<file path="config.mk">
export PLATFORM = asap7
export DESIGN_NAME = rpm_tach
export DESIGN_NICKNAME = d
export VERILOG_FILES = /design/src/rtl/drone_pkg.sv /design/src/rtl/tach_chan.sv /design/src/rtl/rpm_tach.sv
export SDC_FILE = /design/constraint.sdc
export NUM_CORES = 1
export LEC_CHECK = 0
export BUFFER_PORTS_ARGS = -buffer_cell BUFx2_ASAP7_75t_R
export CORE_UTILIZATION = 64
export CORNER = WC
export CTS_CLUSTER_SIZE = 14
export DETAILED_ROUTE_END_ITERATION = 6
export HOLD_SLACK_MARGIN = 10.0
export PLACE_DENSITY = 0.81
export SLEW_MARGIN = 20
export SYNTH_ARGS = -nofsm -noshare
export SYNTH_HDL_FRONTEND = slang
export SYNTH_SLANG_ARGS = --single-unit
</file>
<file path="constraint.sdc">
# times in ps, capacitances in fF
create_clock -name clk -period 1962 [get_ports clk]
set_clock_uncertainty 10 [all_clocks]
set_input_delay 392.4 -clock clk [delete_from_list [all_inputs] [get_ports clk]]
set_output_delay 392.4 -clock clk [all_outputs]
set_load 5 [all_outputs]
</file>
<file path="src/rtl/drone_pkg.sv">
// Shared types and constants for the drone motor-sensing path: RPM word type,
// motor index order, gate sequencer states and the RPM clamp helper.
package drone_pkg;

  localparam logic [15:0] RPM_MAX = 16'h157C;

  typedef shortint rpm_t;

  typedef enum logic [1:0] {
    MOT_L  = 2'd0,
    MOT_RT = 2'd1,
    MOT_F  = 2'd2,
    MOT_RV = 2'd3
  } mot_e;

  typedef enum logic [1:0] {
    ST_IDLE  = 2'd0,
    ST_ARM   = 2'd1,
    ST_COUNT = 2'd2
  } gate_state_e;

  function automatic logic [15:0] clamp_rpm(input logic [31:0] product);
    return (product > 32'(RPM_MAX)) ? RPM_MAX : product[15:0];
  endfunction

endpackage

</file>
<file path="src/rtl/tach_chan.sv">
// One tach channel: synchronizer, armed edge detect, saturating pulse counter,
// scale/clamp to RPM and stall tracking. Averaging when RPM_TACH_AVG_EN is defined.
module tach_chan
  import drone_pkg::*;
#(
  parameter int RPM_PER_PULSE = 10,
  parameter int STALL_GATES   = 2
) (
  input  logic clk,
  input  logic resetn,
  input  logic tach,
  input  logic armed,
  input  logic terminal,
  output rpm_t rpm,
  output logic stall
);

  localparam int ZW = $clog2(STALL_GATES + 1);

  logic          sync1, sync2, sync2_d, edge_q;
  logic [15:0]   pulse_cnt, snap, cur, result;
  logic [31:0]   product;
  logic [ZW-1:0] zero_cnt, zero_nx;

  always_comb begin
    snap = pulse_cnt;
    if (edge_q && pulse_cnt != 16'hFFFF) snap = pulse_cnt + 16'd1;
    product = 32'(snap) * 32'(RPM_PER_PULSE);
    cur     = clamp_rpm(product);
    zero_nx = '0;
    if (snap == 16'd0)
      zero_nx = (zero_cnt == ZW'(STALL_GATES)) ? zero_cnt : zero_cnt + ZW'(1);
  end

`ifdef RPM_TACH_AVG_EN
  logic [15:0] prev;
  logic [16:0] sum;
  assign sum    = {1'b0, cur} + {1'b0, prev};
  assign result = 16'(sum >> 1);

  always_ff @(posedge clk or negedge resetn) begin
    if (!resetn)       prev <= '0;
    else if (terminal) prev <= cur;
  end
`else
  assign result = cur;
`endif

  always_ff @(posedge clk or negedge resetn) begin
    if (!resetn) begin
      sync1     <= 1'b0;
      sync2     <= 1'b0;
      sync2_d   <= 1'b0;
      edge_q    <= 1'b0;
      pulse_cnt <= '0;
      zero_cnt  <= '0;
      stall     <= 1'b0;
      rpm       <= '0;
    end else begin
      sync1   <= tach;
      sync2   <= sync1;
      // While disarmed the history flop preloads the value sync2 is about to take,
      // so a line already high at reset release never looks like a rising edge.
      sync2_d <= armed ? sync2 : sync1;
      edge_q  <= armed & sync2 & ~sync2_d;
      if (terminal) begin
        pulse_cnt <= '0;
        zero_cnt  <= zero_nx;
        stall     <= (zero_nx == ZW'(STALL_GATES));
        rpm       <= rpm_t'(result);
      end else if (edge_q && pulse_cnt != 16'hFFFF) begin
        pulse_cnt <= pulse_cnt + 16'd1;
      end
    end
  end

endmodule

</file>
<file path="src/rtl/rpm_tach.sv">
// Multi-channel tachometer: shared gate timer and arm sequencer feeding one
// tach_chan per motor. Optional output averaging via macro RPM_TACH_AVG_EN.
module rpm_tach
  import drone_pkg::*;
#(
  parameter int NUM_MOT       = 4,
  parameter int GATE_CYCLES   = 4000,
  parameter int RPM_PER_PULSE = 10,
  parameter int STALL_GATES   = 2
) (
  input  logic               clk,
  input  logic               resetn,
  input  logic [NUM_MOT-1:0] tach_in,
  output rpm_t               rpm_sense [NUM_MOT-1:0],
  output logic               rpm_valid,
  output logic [NUM_MOT-1:0] stall,
  output gate_state_e        dbg_state
);

  localparam int GW = $clog2(GATE_CYCLES);

  gate_state_e   state, state_nx;
  logic [GW-1:0] gate_cnt;
  logic          armed, terminal;

  assign dbg_state = state;
  assign armed     = (state == ST_COUNT);
  assign terminal  = armed && (gate_cnt == GW'(GATE_CYCLES - 1));

  // IDLE and ARM each hold one cycle after release while the synchronizers fill.
  always_comb begin
    state_nx = state;
    case (state)
      ST_IDLE: state_nx = ST_ARM;
      ST_ARM:  state_nx = ST_COUNT;
      default: state_nx = ST_COUNT;
    endcase
  end

  always_ff @(posedge clk or negedge resetn) begin
    if (!resetn) state <= ST_IDLE;
    else         state <= state_nx;
  end

  always_ff @(posedge clk or negedge resetn) begin
    if (!resetn) begin
      gate_cnt  <= '0;
      rpm_valid <= 1'b0;
    end else begin
      rpm_valid <= terminal;
      if (armed) gate_cnt <= terminal ? '0 : gate_cnt + GW'(1);
    end
  end

  for (genvar i = 0; i < NUM_MOT; i++) begin : g_chan
    tach_chan #(
      .RPM_PER_PULSE(RPM_PER_PULSE),
      .STALL_GATES  (STALL_GATES)
    ) u_chan (
      .clk     (clk),
      .resetn  (resetn),
      .tach    (tach_in[i]),
      .armed   (armed),
      .terminal(terminal),
      .rpm     (rpm_sense[i]),
      .stall   (stall[i])
    );
  end

endmodule

</file>
* After elaboration in Yosys (flattened, before gate mapping)
Cells that the tools add are included.
Cells by class: bitwise operators 12, multiply operators 4, reductions and logical operators 10, magnitude comparators 4, muxes and demuxes 26, add/subtract/negate cells 9, equality and inequality tests 14
Operators by type and width (number):
- $mux 16 | 12
- $gt 20x13->1 const B | 4
- $mul 16x3->19 const B | 4
- $add 16x1->16 const B | 4
- $logic_not 16->1 | 4
- $ne 16x16->1 const B | 4
- $eq 2x2->1 const B | 9
- $mux 2 | 9
- $add 12x1->12 const B | 1
- $eq 12x12->1 const B | 1
- $mux 12 | 1
- $add 2x1->2 const B | 4
- $and 1x1->1 | 8
- $logic_and 1x1->1 | 5
- $mux 1 | 4
- $not 1->1 | 4
- $logic_not 2->1 | 1
Word-level totals: input bits 6, register bits after elaboration 171

* Depth between registers and ports, before layout
Gate-level depths: netlist (run 1).
word-level depth 6, mapped depth 20

* Modules after synthesis
Synthesis (run 1) repeated with hierarchy kept, for this count alone.
Unflattened totals: cells, all modules 1859, area, all modules 235.992 µm²
Modules (own cells, without submodules):
- tach_chan (g_chan[1].u_chan ...) | instances 3, area each 54.835 µm², cells an instance 435
- tach_chan (g_chan[0].u_chan) | instances 1, area each 60.434 µm², cells an instance 483
- rpm_tach | instances 1, area each 11.052 µm², cells an instance 71

* Worst setup path after synthesis (run 1)
No wires, ideal clock.
kind register to register, start point register g_chan[0].u_chan.pulse_cnt[8], end point register g_chan[0].u_chan.rpm[11] (netlist name), data arrival time 1072.5 ps, stages on the path, launching flop included 18, period minus slack after synthesis 1118.2 ps, data required time 1916.3 ps, path slack 843.8 ps, cell sequence DFFASRHQNx1 > OR4x1 > BUFx2 > OR3x1 > OR4x1 > AND2x2 > AND2x2 > FAx1 > INVx1 > OA211x2 > AO221x1 > AND4x1 > AO21x1 > AND3x1 > AO221x1 > AND5x1 > BUFx3 > AO22x1
On the way: longest elaborated chain between the ends 6, elaborated cells on any way between the ends 7, classes of those cells add/sub (1); mul (1); order compare (1); eq/ne (1); mux (2); reduce/logical (1)
RTL lines:
- start, declared | RTL line tach_chan.sv:21 | logic [15:0] pulse_cnt, snap, cur, result;
- start signal, assigned | RTL line tach_chan.sv:72 | pulse_cnt <= pulse_cnt + 16'd1;
- parallel branches: the longest is 2 deep, another holds $add 16x1->16
- $mux 16 * | RTL line tach_chan.sv:27 | if (edge_q && pulse_cnt != 16'hFFFF) snap = pulse_cnt + 16'd1;
- $mul 16x3->19 * | RTL line tach_chan.sv:28 | product = 32'(snap) * 32'(RPM_PER_PULSE);
- $gt 20x13->1 | RTL line drone_pkg.sv:23 | return (product > 32'(RPM_MAX)) ? RPM_MAX : product[15:0];
- $mux 16 * | RTL line drone_pkg.sv:23
- end signal, assigned | RTL line tach_chan.sv:70 | rpm <= rpm_t'(result);
- end, declared | RTL line tach_chan.sv:14 | output rpm_t rpm,
Every way passes the cells marked *. A chain may end at the register's enable or synchronous reset.

* Final worst setup path (run 1)
start point register g_chan[0].u_chan.pulse_cnt[2], end point register g_chan[0].u_chan.rpm[9] (netlist name)
The elaborated chain is that of the path after synthesis.

==> results.cfg, run 1 <==
[status]
status = finished, final reports clean

[synthesis]
ys_types = 47
synth_seq_cells = 151
syn_area_um2 = 232
syn_avg_cell_area_um2 = 0.126
ys_seq_area_frac = 0.247
syn_inst = 1840
synthFlopType = DFFASRHQNx1
yosys_warnings = 1
async_flop_share = 1.00

[setup_path]
r2r_slack_ps = 677
rr_endpoint = g_chan[0].u_chan.rpm[9]
cp.required_ps = 2044
criticalPathCategory = reg -> reg
path_cells = OR4x1 -> OR3x1 -> OR4x1 -> AND2x2 -> AND2x2 -> FAx1 -> INVx1 -> OA211x2 -> AO221x1 -> AND4x1 -> AO21x1 -> AND3x1 -> AO221x1 -> AND5x1 -> AO22x1
crit_path_max_incr_delay_ps = 158
endpoint_kind = flip-flop
crit_path_end = g_chan[0].u_chan.rpm[9]
ff2ff_path_depth = 15
cp_slowest_cell = DFFASRHQNx1
timing.rr.start = g_chan[0].u_chan.pulse_cnt[2]
startpoint_type = flip-flop
startpoint = g_chan[0].u_chan.pulse_cnt[2]
worstPathArrival_ps = 1367
path_max_fanout = 13

[pwr]
seqPwrFrac = 0.221
comb_power_share = 0.566
power_density_mw_per_mm2 = 1280
p_switching_uw = 127
p_int_uw = 182
p_leak_uw = 3.00
power_uw = 312
pwr-share-clk = 0.213
swShare = 0.407
peakVddDrop_mv = 0.842

[final_layout]
n_antenna_cell = 0
n_fill_cell = 1892
final_common_cell = INVx1
drive_above_1_share = 0.310
final_cell_mix = 156 x INVx1, 152 x AND2x2, 151 x DFFASRHQNx1, 151 x TIEHIx1, 129 x AO21x1
area_growth_syn_to_layout_pct = 4.91
nNetsFinal = 1975

[floorplan]
fp.dieW_um = 21.0
placeableCoreArea_um2 = 359
die_y_um = 21.0
rows = 70
io_pins = 77
die_area_um2 = 443
start_util = 0.646

[clock_tree]
clock_latency_ps = 129
cts_tree = done
htree_levels = 4
cts_buffers = 17
clock_sinks = 151
postCtsSetupBuffers = 0
cts_resized = 0
hold_buffers = 0
cts_max_path_buffers = 2
cts-root-buf = BUFx4
cts.reportedPaths.clkPinSlew_ps = 24

[place]
place_congestion = 0.596
dp_hpwl_um = 3550
io_buffers = 60

[drt]
routed_wl_um = 4660
drt_iter0_markers = 561
wl_per_cell_um = 2.20
avgViaCountPerCell = 8.38
drc = 0
ant_nets = 0
drtPass1Iterations = 6
via_count = 17700

[grt]
gr-total-overflow = 0
grt_pass1_vias = 15300
grt_pass1_wl_um = 7510
grtUsageTotal = 0.127
grt_start_max_net_pins = 91

[sta]
post-route-min-period_ps = 1285
setup_violations = 0
max_freq_ghz = 0.778
rsz0062_at_grt = false
timing.final.crit_share = 0.655
final_max_slew_viol_count = 0
final_hold_viol_count = 0
hold-worst-slack_ps = 56.2
fin_setup_tns_ps = 0
worstMarginPinSlew_ps = 219
slew_headroom = 0.315

[run]
maxCapViolCount = 0

[worst_hold_path]
hold_path_class = reg -> reg
per-stage QoR:
stage | instances | instance area [µm²] | setup slack (ps) | utilization
after global placement | 2084 | 238 | 712 | 0.663
final | 2115 | 243 | 677 | 0.678
after CTS | 2115 | 243 | 687 | 0.678
after detailed placement | 2084 | 238 | 690 | 0.663
after global routing | 2115 | 243 | 650 | 0.678
after floorplan | 2005 | 239 | 844 | -
state kept, by name, summed over array words and instances (netlist names):
| name | cells |
|---|---|
| gate_cnt | 12 |
| g_chan.u_chan.rpm | 48 |
| g_chan.u_chan.zero_cnt | 8 |
| g_chan.u_chan.sync2 | 4 |
| g_chan.u_chan.sync2_d | 4 |
| g_chan.u_chan.pulse_cnt | 64 |
| rpm_valid | 1 |
| g_chan.u_chan.edge_q | 4 |
| g_chan.u_chan.sync1 | 4 |
| dbg_state | 2 |
worst min-delay path by stage:
stage                           startpoint                endpoint  slack, ps  depth (start not counted)
floorplan           g_chan[0].u_chan.sync1  g_chan[0].u_chan.sync2         61                          1
global placement    g_chan[3].u_chan.sync1  g_chan[3].u_chan.sync2         61                          1
detailed placement  g_chan[3].u_chan.sync1  g_chan[3].u_chan.sync2         62                          1
CTS                 g_chan[1].u_chan.sync1  g_chan[1].u_chan.sync2         56                          1
global route        g_chan[1].u_chan.sync1  g_chan[1].u_chan.sync2         60                          1
finish              g_chan[1].u_chan.sync1  g_chan[1].u_chan.sync2         56                          1
cell families (layout without fill, tap and decap cells):
family | after synthesis | in the layout | synth area share
AND/OR/NAND/NOR | 733 | 733 | 0.301
AO/OA/AOI/OAI | 494 | 494 | 0.259
buffers and inverters | 286 | 256 | 0.0734
XOR/XNOR | 151 | 151 | 0.104
flip-flops | 151 | 151 | 0.247
adder cells (fa/ha/maj) | 23 | 23 | 0.0149
other | 2 | 167 | 0.000377
area by class of cell:
cell class	count	area, µm²	share of cell area
Multi-Input combinational cell	1401	158	0.648
Sequential cell	151	57.2	0.235
Tie cell	167	7.30	0.0300
Inverter	159	7.03	0.0289
Timing Repair Buffer	66	5.00	0.0205
Clock buffer	22	4.30	0.0177
Tap cell	140	4.08	0.0168
Clock inverter	9	0.787	0.00323
synthesized netlist by cell type (4+ instances only):
cell | count | area, µm²
OA211x2 | 34 | 3.97
DFFASRHQNx1 | 151 | 57.2
OAI22x1 | 15 | 2.19
AOI211x1 | 13 | 2.27
BUFx6f | 5 | 0.729
AOI221x1 | 7 | 1.43
AND4x1 | 33 | 3.37
AOI22x1 | 38 | 5.54
AND3x1 | 75 | 6.56
NAND2x1 | 98 | 8.57
OA31x2 | 7 | 1.53
BUFx3 | 24 | 2.10
OA22x2 | 14 | 2.04
NOR2x1 | 81 | 7.09
OR2x2 | 45 | 3.94
OR3x1 | 95 | 8.31
AND5x1 | 17 | 1.98
AO221x1 | 17 | 2.48
OR4x1 | 73 | 7.45
XOR2x2 | 39 | 6.25
OA221x2 | 4 | 0.933
BUFx2 | 97 | 7.07
AND2x2 | 152 | 13.3
OAI21x1 | 48 | 5.60
MAJx2 | 17 | 2.23
AO32x1 | 23 | 2.68
INVx1 | 157 | 6.87
XNOR2x2 | 112 | 18.0
AO22x1 | 24 | 3.15
AOI21x1 | 35 | 4.08
AO21x1 | 129 | 11.3
OA21x2 | 66 | 6.74
NOR3x1 | 29 | 4.65
AO211x2 | 8 | 1.87
NAND3x1 | 10 | 1.60
FAx1 | 6 | 1.22
OR5x1 | 22 | 2.57
AO31x2 | 7 | 1.63
metal layers:
| layer | wire length [µm] | up-vias | GRT usage |
|---|---|---|---|
| M1 | - | 6636 | - |
| M2 | 1760 | 9818 | 0.328 |
| M3 | 2320 | 1221 | 0.254 |
| M4 | 542 | 58 | 0.0232 |
| M5 | 43 | 0 | 0.0153 |
| M6 | 0 | 0 | 0 |
| M7 | 0 | - | 0 |
power groups by stage:
stage | Combinational [µW] | Sequential (µW) | Clock [µW]
finish | 176 | 68.9 | 66.3
global route | 184 | 69.6 | 69.5
CTS | 176 | 68.6 | 67.0
detailed placement | 175 | 69.7 | 0
global placement | 173 | 69.3 | 0
floorplan | 175 | 58.9 | 0
worst max-delay path: cells and delay by family, from the launching register on:
kind	cells	cell delay (ps)
and+or+nand+nor	8	599
AOI/OAI and AO/OA	5	241
DFF	1	158
adders and majority gates	1	151
buffers and inverters	1	85
(Power assumes the default switching activity.)
==> run 2: changes to the inputs <==
--- a/config.mk
+++ b/config.mk
@@ -6,12 +6,12 @@
 export NUM_CORES = 1
 export LEC_CHECK = 0
 export BUFFER_PORTS_ARGS = -buffer_cell BUFx2_ASAP7_75t_R
-export CORE_UTILIZATION = 64
+export CORE_UTILIZATION = 57
 export CORNER = WC
 export CTS_CLUSTER_SIZE = 14
 export DETAILED_ROUTE_END_ITERATION = 6
 export HOLD_SLACK_MARGIN = 10.0
-export PLACE_DENSITY = 0.81
+export PLACE_DENSITY = 0.77
 export SLEW_MARGIN = 20
 export SYNTH_ARGS = -nofsm -noshare
 export SYNTH_HDL_FRONTEND = slang
==> constraint.sdc (replaced) <==
# times in ps, capacitances in fF
create_clock -name clk -period 1090 [get_ports clk]
set_clock_uncertainty 10 [all_clocks]
set_input_delay 218 -clock clk [delete_from_list [all_inputs] [get_ports clk]]
set_output_delay 218 -clock clk [all_outputs]
set_load 5 [all_outputs]
==> run 2 against run 1 <==
  * Sequential power is 51% higher
  * Non-clock buffer count is 67 higher
  * Critical path type unchanged
  * Combinational power is 97% higher
  * Fmax is 22% higher
  * First-iteration DRC count is 0.53% lower
  * Final cell count is 3.6% higher
  * Largest power group unchanged
  * Die area is 11% higher
  * Hold slack worse by 0.20 ps
==> results.cfg, run 2 (synthesized netlist as in run 1, its figures left out) <==
[status]
status = finished, final reports clean

[setup_path]
cp.required_ps = 1170
cp_slowest_cell = DFFASRHQNx1
path_max_fanout = 11
endpoint_kind = flip-flop
crit_path_max_incr_delay_ps = 114
startpoint_type = flip-flop
criticalPathCategory = reg -> reg
path_cells = OR4x1 -> OR4x1 -> AO21x1 -> NAND2x2 -> XNOR2x2 -> FAx1 -> INVx1 -> NAND3x1 -> AO221x1 -> AO32x1 -> AOI22x1 -> AOI22x1 -> XNOR2x2 -> OR5x1 -> OR4x2 -> OAI22x1
worstPathArrival_ps = 1131

[final_layout]
area_growth_syn_to_layout_pct = 7.53
drive_above_1_share = 0.335
max_flop_register = g_chan.u_chan.pulse_cnt
final_cell_mix = 156 x INVx1, 151 x DFFASRHQNx1, 151 x TIEHIx1
n_antenna_cell = 0
nNetsFinal = 2042
largest_reg_flops = 64
final_common_cell = INVx1
final_cells = 2191
reg_top3 = g_chan.u_chan.pulse_cnt (64), g_chan.u_chan.rpm (48), gate_cnt (12)

[place]
dp_hpwl_um = 3770
place_inst = 2159
io_buffers = 60
place_congestion = 0.593

[pwr]
p_leak_uw = 3.09
power_density_mw_per_mm2 = 2270
power_uw = 565
peakVddDrop_mv = 1.23

[clock_tree]
cts-root-buf = BUFx4
clock_latency_ps = 131
cts.reportedPaths.clkPinSlew_ps = 25
cts_max_path_buffers = 2
postCtsSetupBuffers = 0
cts_buffers = 17
hold_buffers = 0
htree_levels = 4
clock_sinks = 151
cts_tree = done

[floorplan]
placeableCoreArea_um2 = 402
rows = 74
fp.dieW_um = 22.2
io_pins = 77
die_y_um = 22.2
start_util = 0.577
die_area_um2 = 492

[worst_hold_path]
hold_path_class = reg -> reg

[drt]
wl_per_cell_um = 2.22
ant_nets = 0
via_count = 17900
routed_wl_um = 4860
drt_iter0_markers = 558
avgViaCountPerCell = 8.15
drtPass1Iterations = 4
drc = 0

[sta]
fin_setup_tns_ps = 0
post-route-min-period_ps = 1052
timing.final.crit_share = 0.965
slew_headroom = 0.316
worstMarginPinSlew_ps = 219
rsz0062_at_grt = false
max_freq_ghz = 0.951
final_max_slew_viol_count = 0
setup_violations = 0
final_hold_viol_count = 0

[grt]
grtUsageTotal = 0.119
grt_start_max_net_pins = 67
gr-total-overflow = 0
grt_pass1_wl_um = 7770
grt_pass1_vias = 16000

[run]
maxCapViolCount = 0
==> run 2: cell types whose count changed in the layout (fill, tap and decap cells not counted), sizes merged <==
cell and delta:
BUF +63, CKINVDC +5
==> run 2: layout make-up <==
class,count,area [µm²]
multi-input cells,1401,158
fillers,2072,153
flip-flops and latches,151,57.2
repair buffers,133,9.86
tie cells,167,7.30
inverters,159,7.03
well taps,148,4.32
clock buffers,18,3.44
clock inverters,14,2.45
==> run 2: what timing repair did <==
item	CTS	global route
hold endpoints to repair	0	0
setup endpoints to repair	0	11
gates resized for setup	0	2
==> run 2: path summary, 6_finish.rpt <==
path	startpoint	end	slack, ps	cells past startpoint
setup / recovery	g_chan[1].u_chan.pulse_cnt[7]	g_chan[1].u_chan.rpm[1]	38	16
hold / removal	g_chan[1].u_chan.sync1	g_chan[1].u_chan.sync2	56	1
setup reg to reg	g_chan[1].u_chan.pulse_cnt[7]	g_chan[1].u_chan.rpm[1]	38	16
hold reg to reg	g_chan[1].u_chan.sync1	g_chan[1].u_chan.sync2	56	1
max in group asynchronous	resetn	g_chan[0].u_chan.rpm[11]	759	2
min in group asynchronous	resetn	g_chan[3].u_chan.rpm[7]	89	1
==> run 2: routing by layer <==
metal  vias up  wire [µm]  GRT usage
M6           0          0          0
M7           -          0          0
M3        1103       2460      0.245
M2        9902       1840      0.291
M5           0         71     0.0183
M1        6771          -          -
M4          79        480     0.0224
==> run 2: worst max-delay path: cells and delay by family (launching register included) <==
| kind | cells | cell delay [ps] |
|---|---|---|
| flip-flops | 1 | 114 |
| AND/OR/NAND/NOR | 6 | 390 |
| XOR/XNOR | 2 | 129 |
| adder cells (fa/ha/maj) | 1 | 62 |
| buffers and inverters | 1 | 36 |
| AO/OA/AOI/OAI | 6 | 267 |
==> run 2: where the power goes <==
group	switching (µW)	internal [µW]
registers	5.94	98.2
clock network	57.1	57.6
logic	174	169
==> run 2: metrics by stage <==
step           utilization  instance area (µm²)  hold slack, ps  setup slack (ps)
2_1_floorplan            -                  239            60.6              1.55
3_3_place_gp         0.605                  244            61.5              36.3
3_5_place_dp         0.605                  244            62.3              26.0
4_1_cts              0.620                  249            55.7              18.9
5_1_grt              0.620                  250            57.9              6.78
6_report             0.620                  250            56.0              38.0
==> run 3: changes to the inputs <==
--- a/config.mk
+++ b/config.mk
@@ -6,11 +6,13 @@
 export NUM_CORES = 1
 export LEC_CHECK = 0
 export BUFFER_PORTS_ARGS = -buffer_cell BUFx2_ASAP7_75t_R
+export CORE_ASPECT_RATIO = 0.6
 export CORE_UTILIZATION = 57
 export CORNER = WC
 export CTS_CLUSTER_SIZE = 14
 export DETAILED_ROUTE_END_ITERATION = 6
 export HOLD_SLACK_MARGIN = 10.0
+export MAX_ROUTING_LAYER = M5
 export PLACE_DENSITY = 0.77
 export SLEW_MARGIN = 20
 export SYNTH_ARGS = -nofsm -noshare
==> run 3 against run 2 <==
  * First-iteration DRC count is 5.9% lower
  * Critical endpoint is now g_chan[1].u_chan.rpm[11]
  * Combinational power increased by 2%
  * Sequential cell count is the same
  * Hold slack better by 4.5 ps
  * Clock-buffer cell count rose by 5
  * Setup slack got worse by 19 ps
  * Fmax shrank 1.8%
  * Via count is 3.8% higher
  * Total power rose by 8.4%
  * Final cell count barely moved
==> results.cfg, run 3 (synthesized netlist as in run 1, its figures left out) <==
[status]
status = finished, final reports clean

[sta]
max_freq_ghz = 0.934
fin_ws_ps = 18.8
final_max_slew_viol_count = 0
slew_headroom = 0.385
hold-worst-slack_ps = 60.4
final_hold_viol_count = 0
post-route-min-period_ps = 1071
rsz0062_at_grt = false
worstMarginPinSlew_ps = 197
timing.final.crit_share = 0.983
setup_violations = 0

[drt]
drc = 0
wl_m4_um = 733
routed-wl-m3_um = 2240
ant_nets = 0
drtPass1Iterations = 4
avgViaCountPerCell = 8.46
wl_per_cell_um = 2.37
via_count = 18500
m2Wirelength_um = 2160
routed_wl_um = 5190
drt_iter0_markers = 525

[grt]
grtUsageTotal = 0.164
grt_pass1_vias = 16000
grt_start_max_net_pins = 77
grt_pass1_wl_um = 8200
gr-total-overflow = 0

[place]
io_buffers = 60
place_inst = 2156
post-place-ws_ps = -3.67
dp_hpwl_um = 4020
place_congestion = 0.680

[setup_path]
endpoint_kind = flip-flop
criticalPathCategory = reg -> reg
startpoint_type = flip-flop
cp.required_ps = 1155
worstPathArrival_ps = 1137
path_max_fanout = 11

[final_layout]
n_antenna_cell = 0
reg_top3 = g_chan.u_chan.pulse_cnt (64), g_chan.u_chan.rpm (48), gate_cnt (12)
final_cells = 2190
drive_above_1_share = 0.337
n_fill_cell = 2069
regArea_um2 = 57.2
largest_reg_flops = 64
final_common_cell = INVx1
final_cell_mix = 156 x INVx1, 151 x DFFASRHQNx1, 151 x TIEHIx1
multi_input_area_um2 = 158
max_flop_register = g_chan.u_chan.pulse_cnt
area_growth_syn_to_layout_pct = 8.15
nNetsFinal = 2046
final_util = 0.628

[floorplan]
fp.dieW_um = 28.0
rows = 57
io_pins = 77
die_area_um2 = 494
placeableCoreArea_um2 = 400
start_util = 0.580
die_y_um = 17.6

[pwr]
p_leak_uw = 3.15
power_uw = 613
peakVddDrop_mv = 1.55
power_density_mw_per_mm2 = 2440

[clock_tree]
cts_tree = done
clock_latency_ps = 119
cts-root-buf = BUFx8
clock_sinks = 151
htree_levels = 4
cts_buffers = 17
cts_max_path_buffers = 2
cts.reportedPaths.clkPinSlew_ps = 20

[run]
maxCapViolCount = 0

[worst_hold_path]
hold_path_class = reg -> reg
-- run 3: cell count changes in the layout (fill, tap and decap cells not counted), sizes merged --
cell     before  now
BUF         151  160
CKINVDC       5    0
-- run 3: worst max-delay path, cell delays in order (launching register included) --
cell	delay, ps
DFFASRHQNx1	112
OR4x1	72
OR4x1	74
BUFx2	61
NAND2x2	42
NAND2x1	42
XNOR2x2	54
FAx1	54
INVx1	35
NAND3x1	24
AO221x1	43
AO32x1	54
AOI22x1	40
AOI22x1	32
XNOR2x2	61
OR5x1	72
OR4x2	106
OAI22x1	37
-- run 3: what timing repair did --
action	CTS	global route
gates resized for setup	1	2
pin swaps	0	1
gates cloned	0	0
endpoints found under the setup margin	11	15
setup buffers	0	2
hold buffers	0	0
-- run 3: per-stage QoR --
stage	setup TNS, ps	area (µm²)
global placement	0	244
floorplan	0	239
global route	0	251
finish	0	251
CTS	0	251
detailed placement	-12.3	244
-- run 3: layer usage --
layer  global-route usage  vias to the layer above  part of all wire
M4                 0.0338                       82              0.14
M2                  0.348                    10200              0.42
M7                      -                        -                 0
M5                 0.0164                        0             0.012
M1                      -                     6778                 -
M3                  0.219                     1481              0.43
M6                      -                        0                 0
-- run 3: layout make-up --
type | count | area share
inverter | 159 | 0.0280
tap | 143 | 0.0166
sequential | 151 | 0.228
timing repair buffer | 137 | 0.0407
tie | 167 | 0.0291
clock buffer | 23 | 0.0245
clock inverter | 9 | 0.00314
multi-input combinational | 1401 | 0.630
-- run 3: path summary, 6_finish.rpt --
path | startpoint | end | slack (ps) | cells past startpoint
max | g_chan[1].u_chan.pulse_cnt[7] | g_chan[1].u_chan.rpm[11] | 19 | 17
min | g_chan[0].u_chan.sync1 | g_chan[0].u_chan.sync2 | 60 | 1
max reg2reg | g_chan[1].u_chan.pulse_cnt[7] | g_chan[1].u_chan.rpm[11] | 19 | 17
min reg2reg | g_chan[0].u_chan.sync1 | g_chan[0].u_chan.sync2 | 60 | 1
max in group asynchronous | resetn | g_chan[2].u_chan.pulse_cnt[6] | 762 | 2
min in group asynchronous | resetn | g_chan[3].u_chan.rpm[4] | 97 | 1
-- run 3: power by group --
group | switching (µW) | internal, µW
Combinational | 179 | 172
Sequential | 5.44 | 98.6
Clock | 58.8 | 96.3
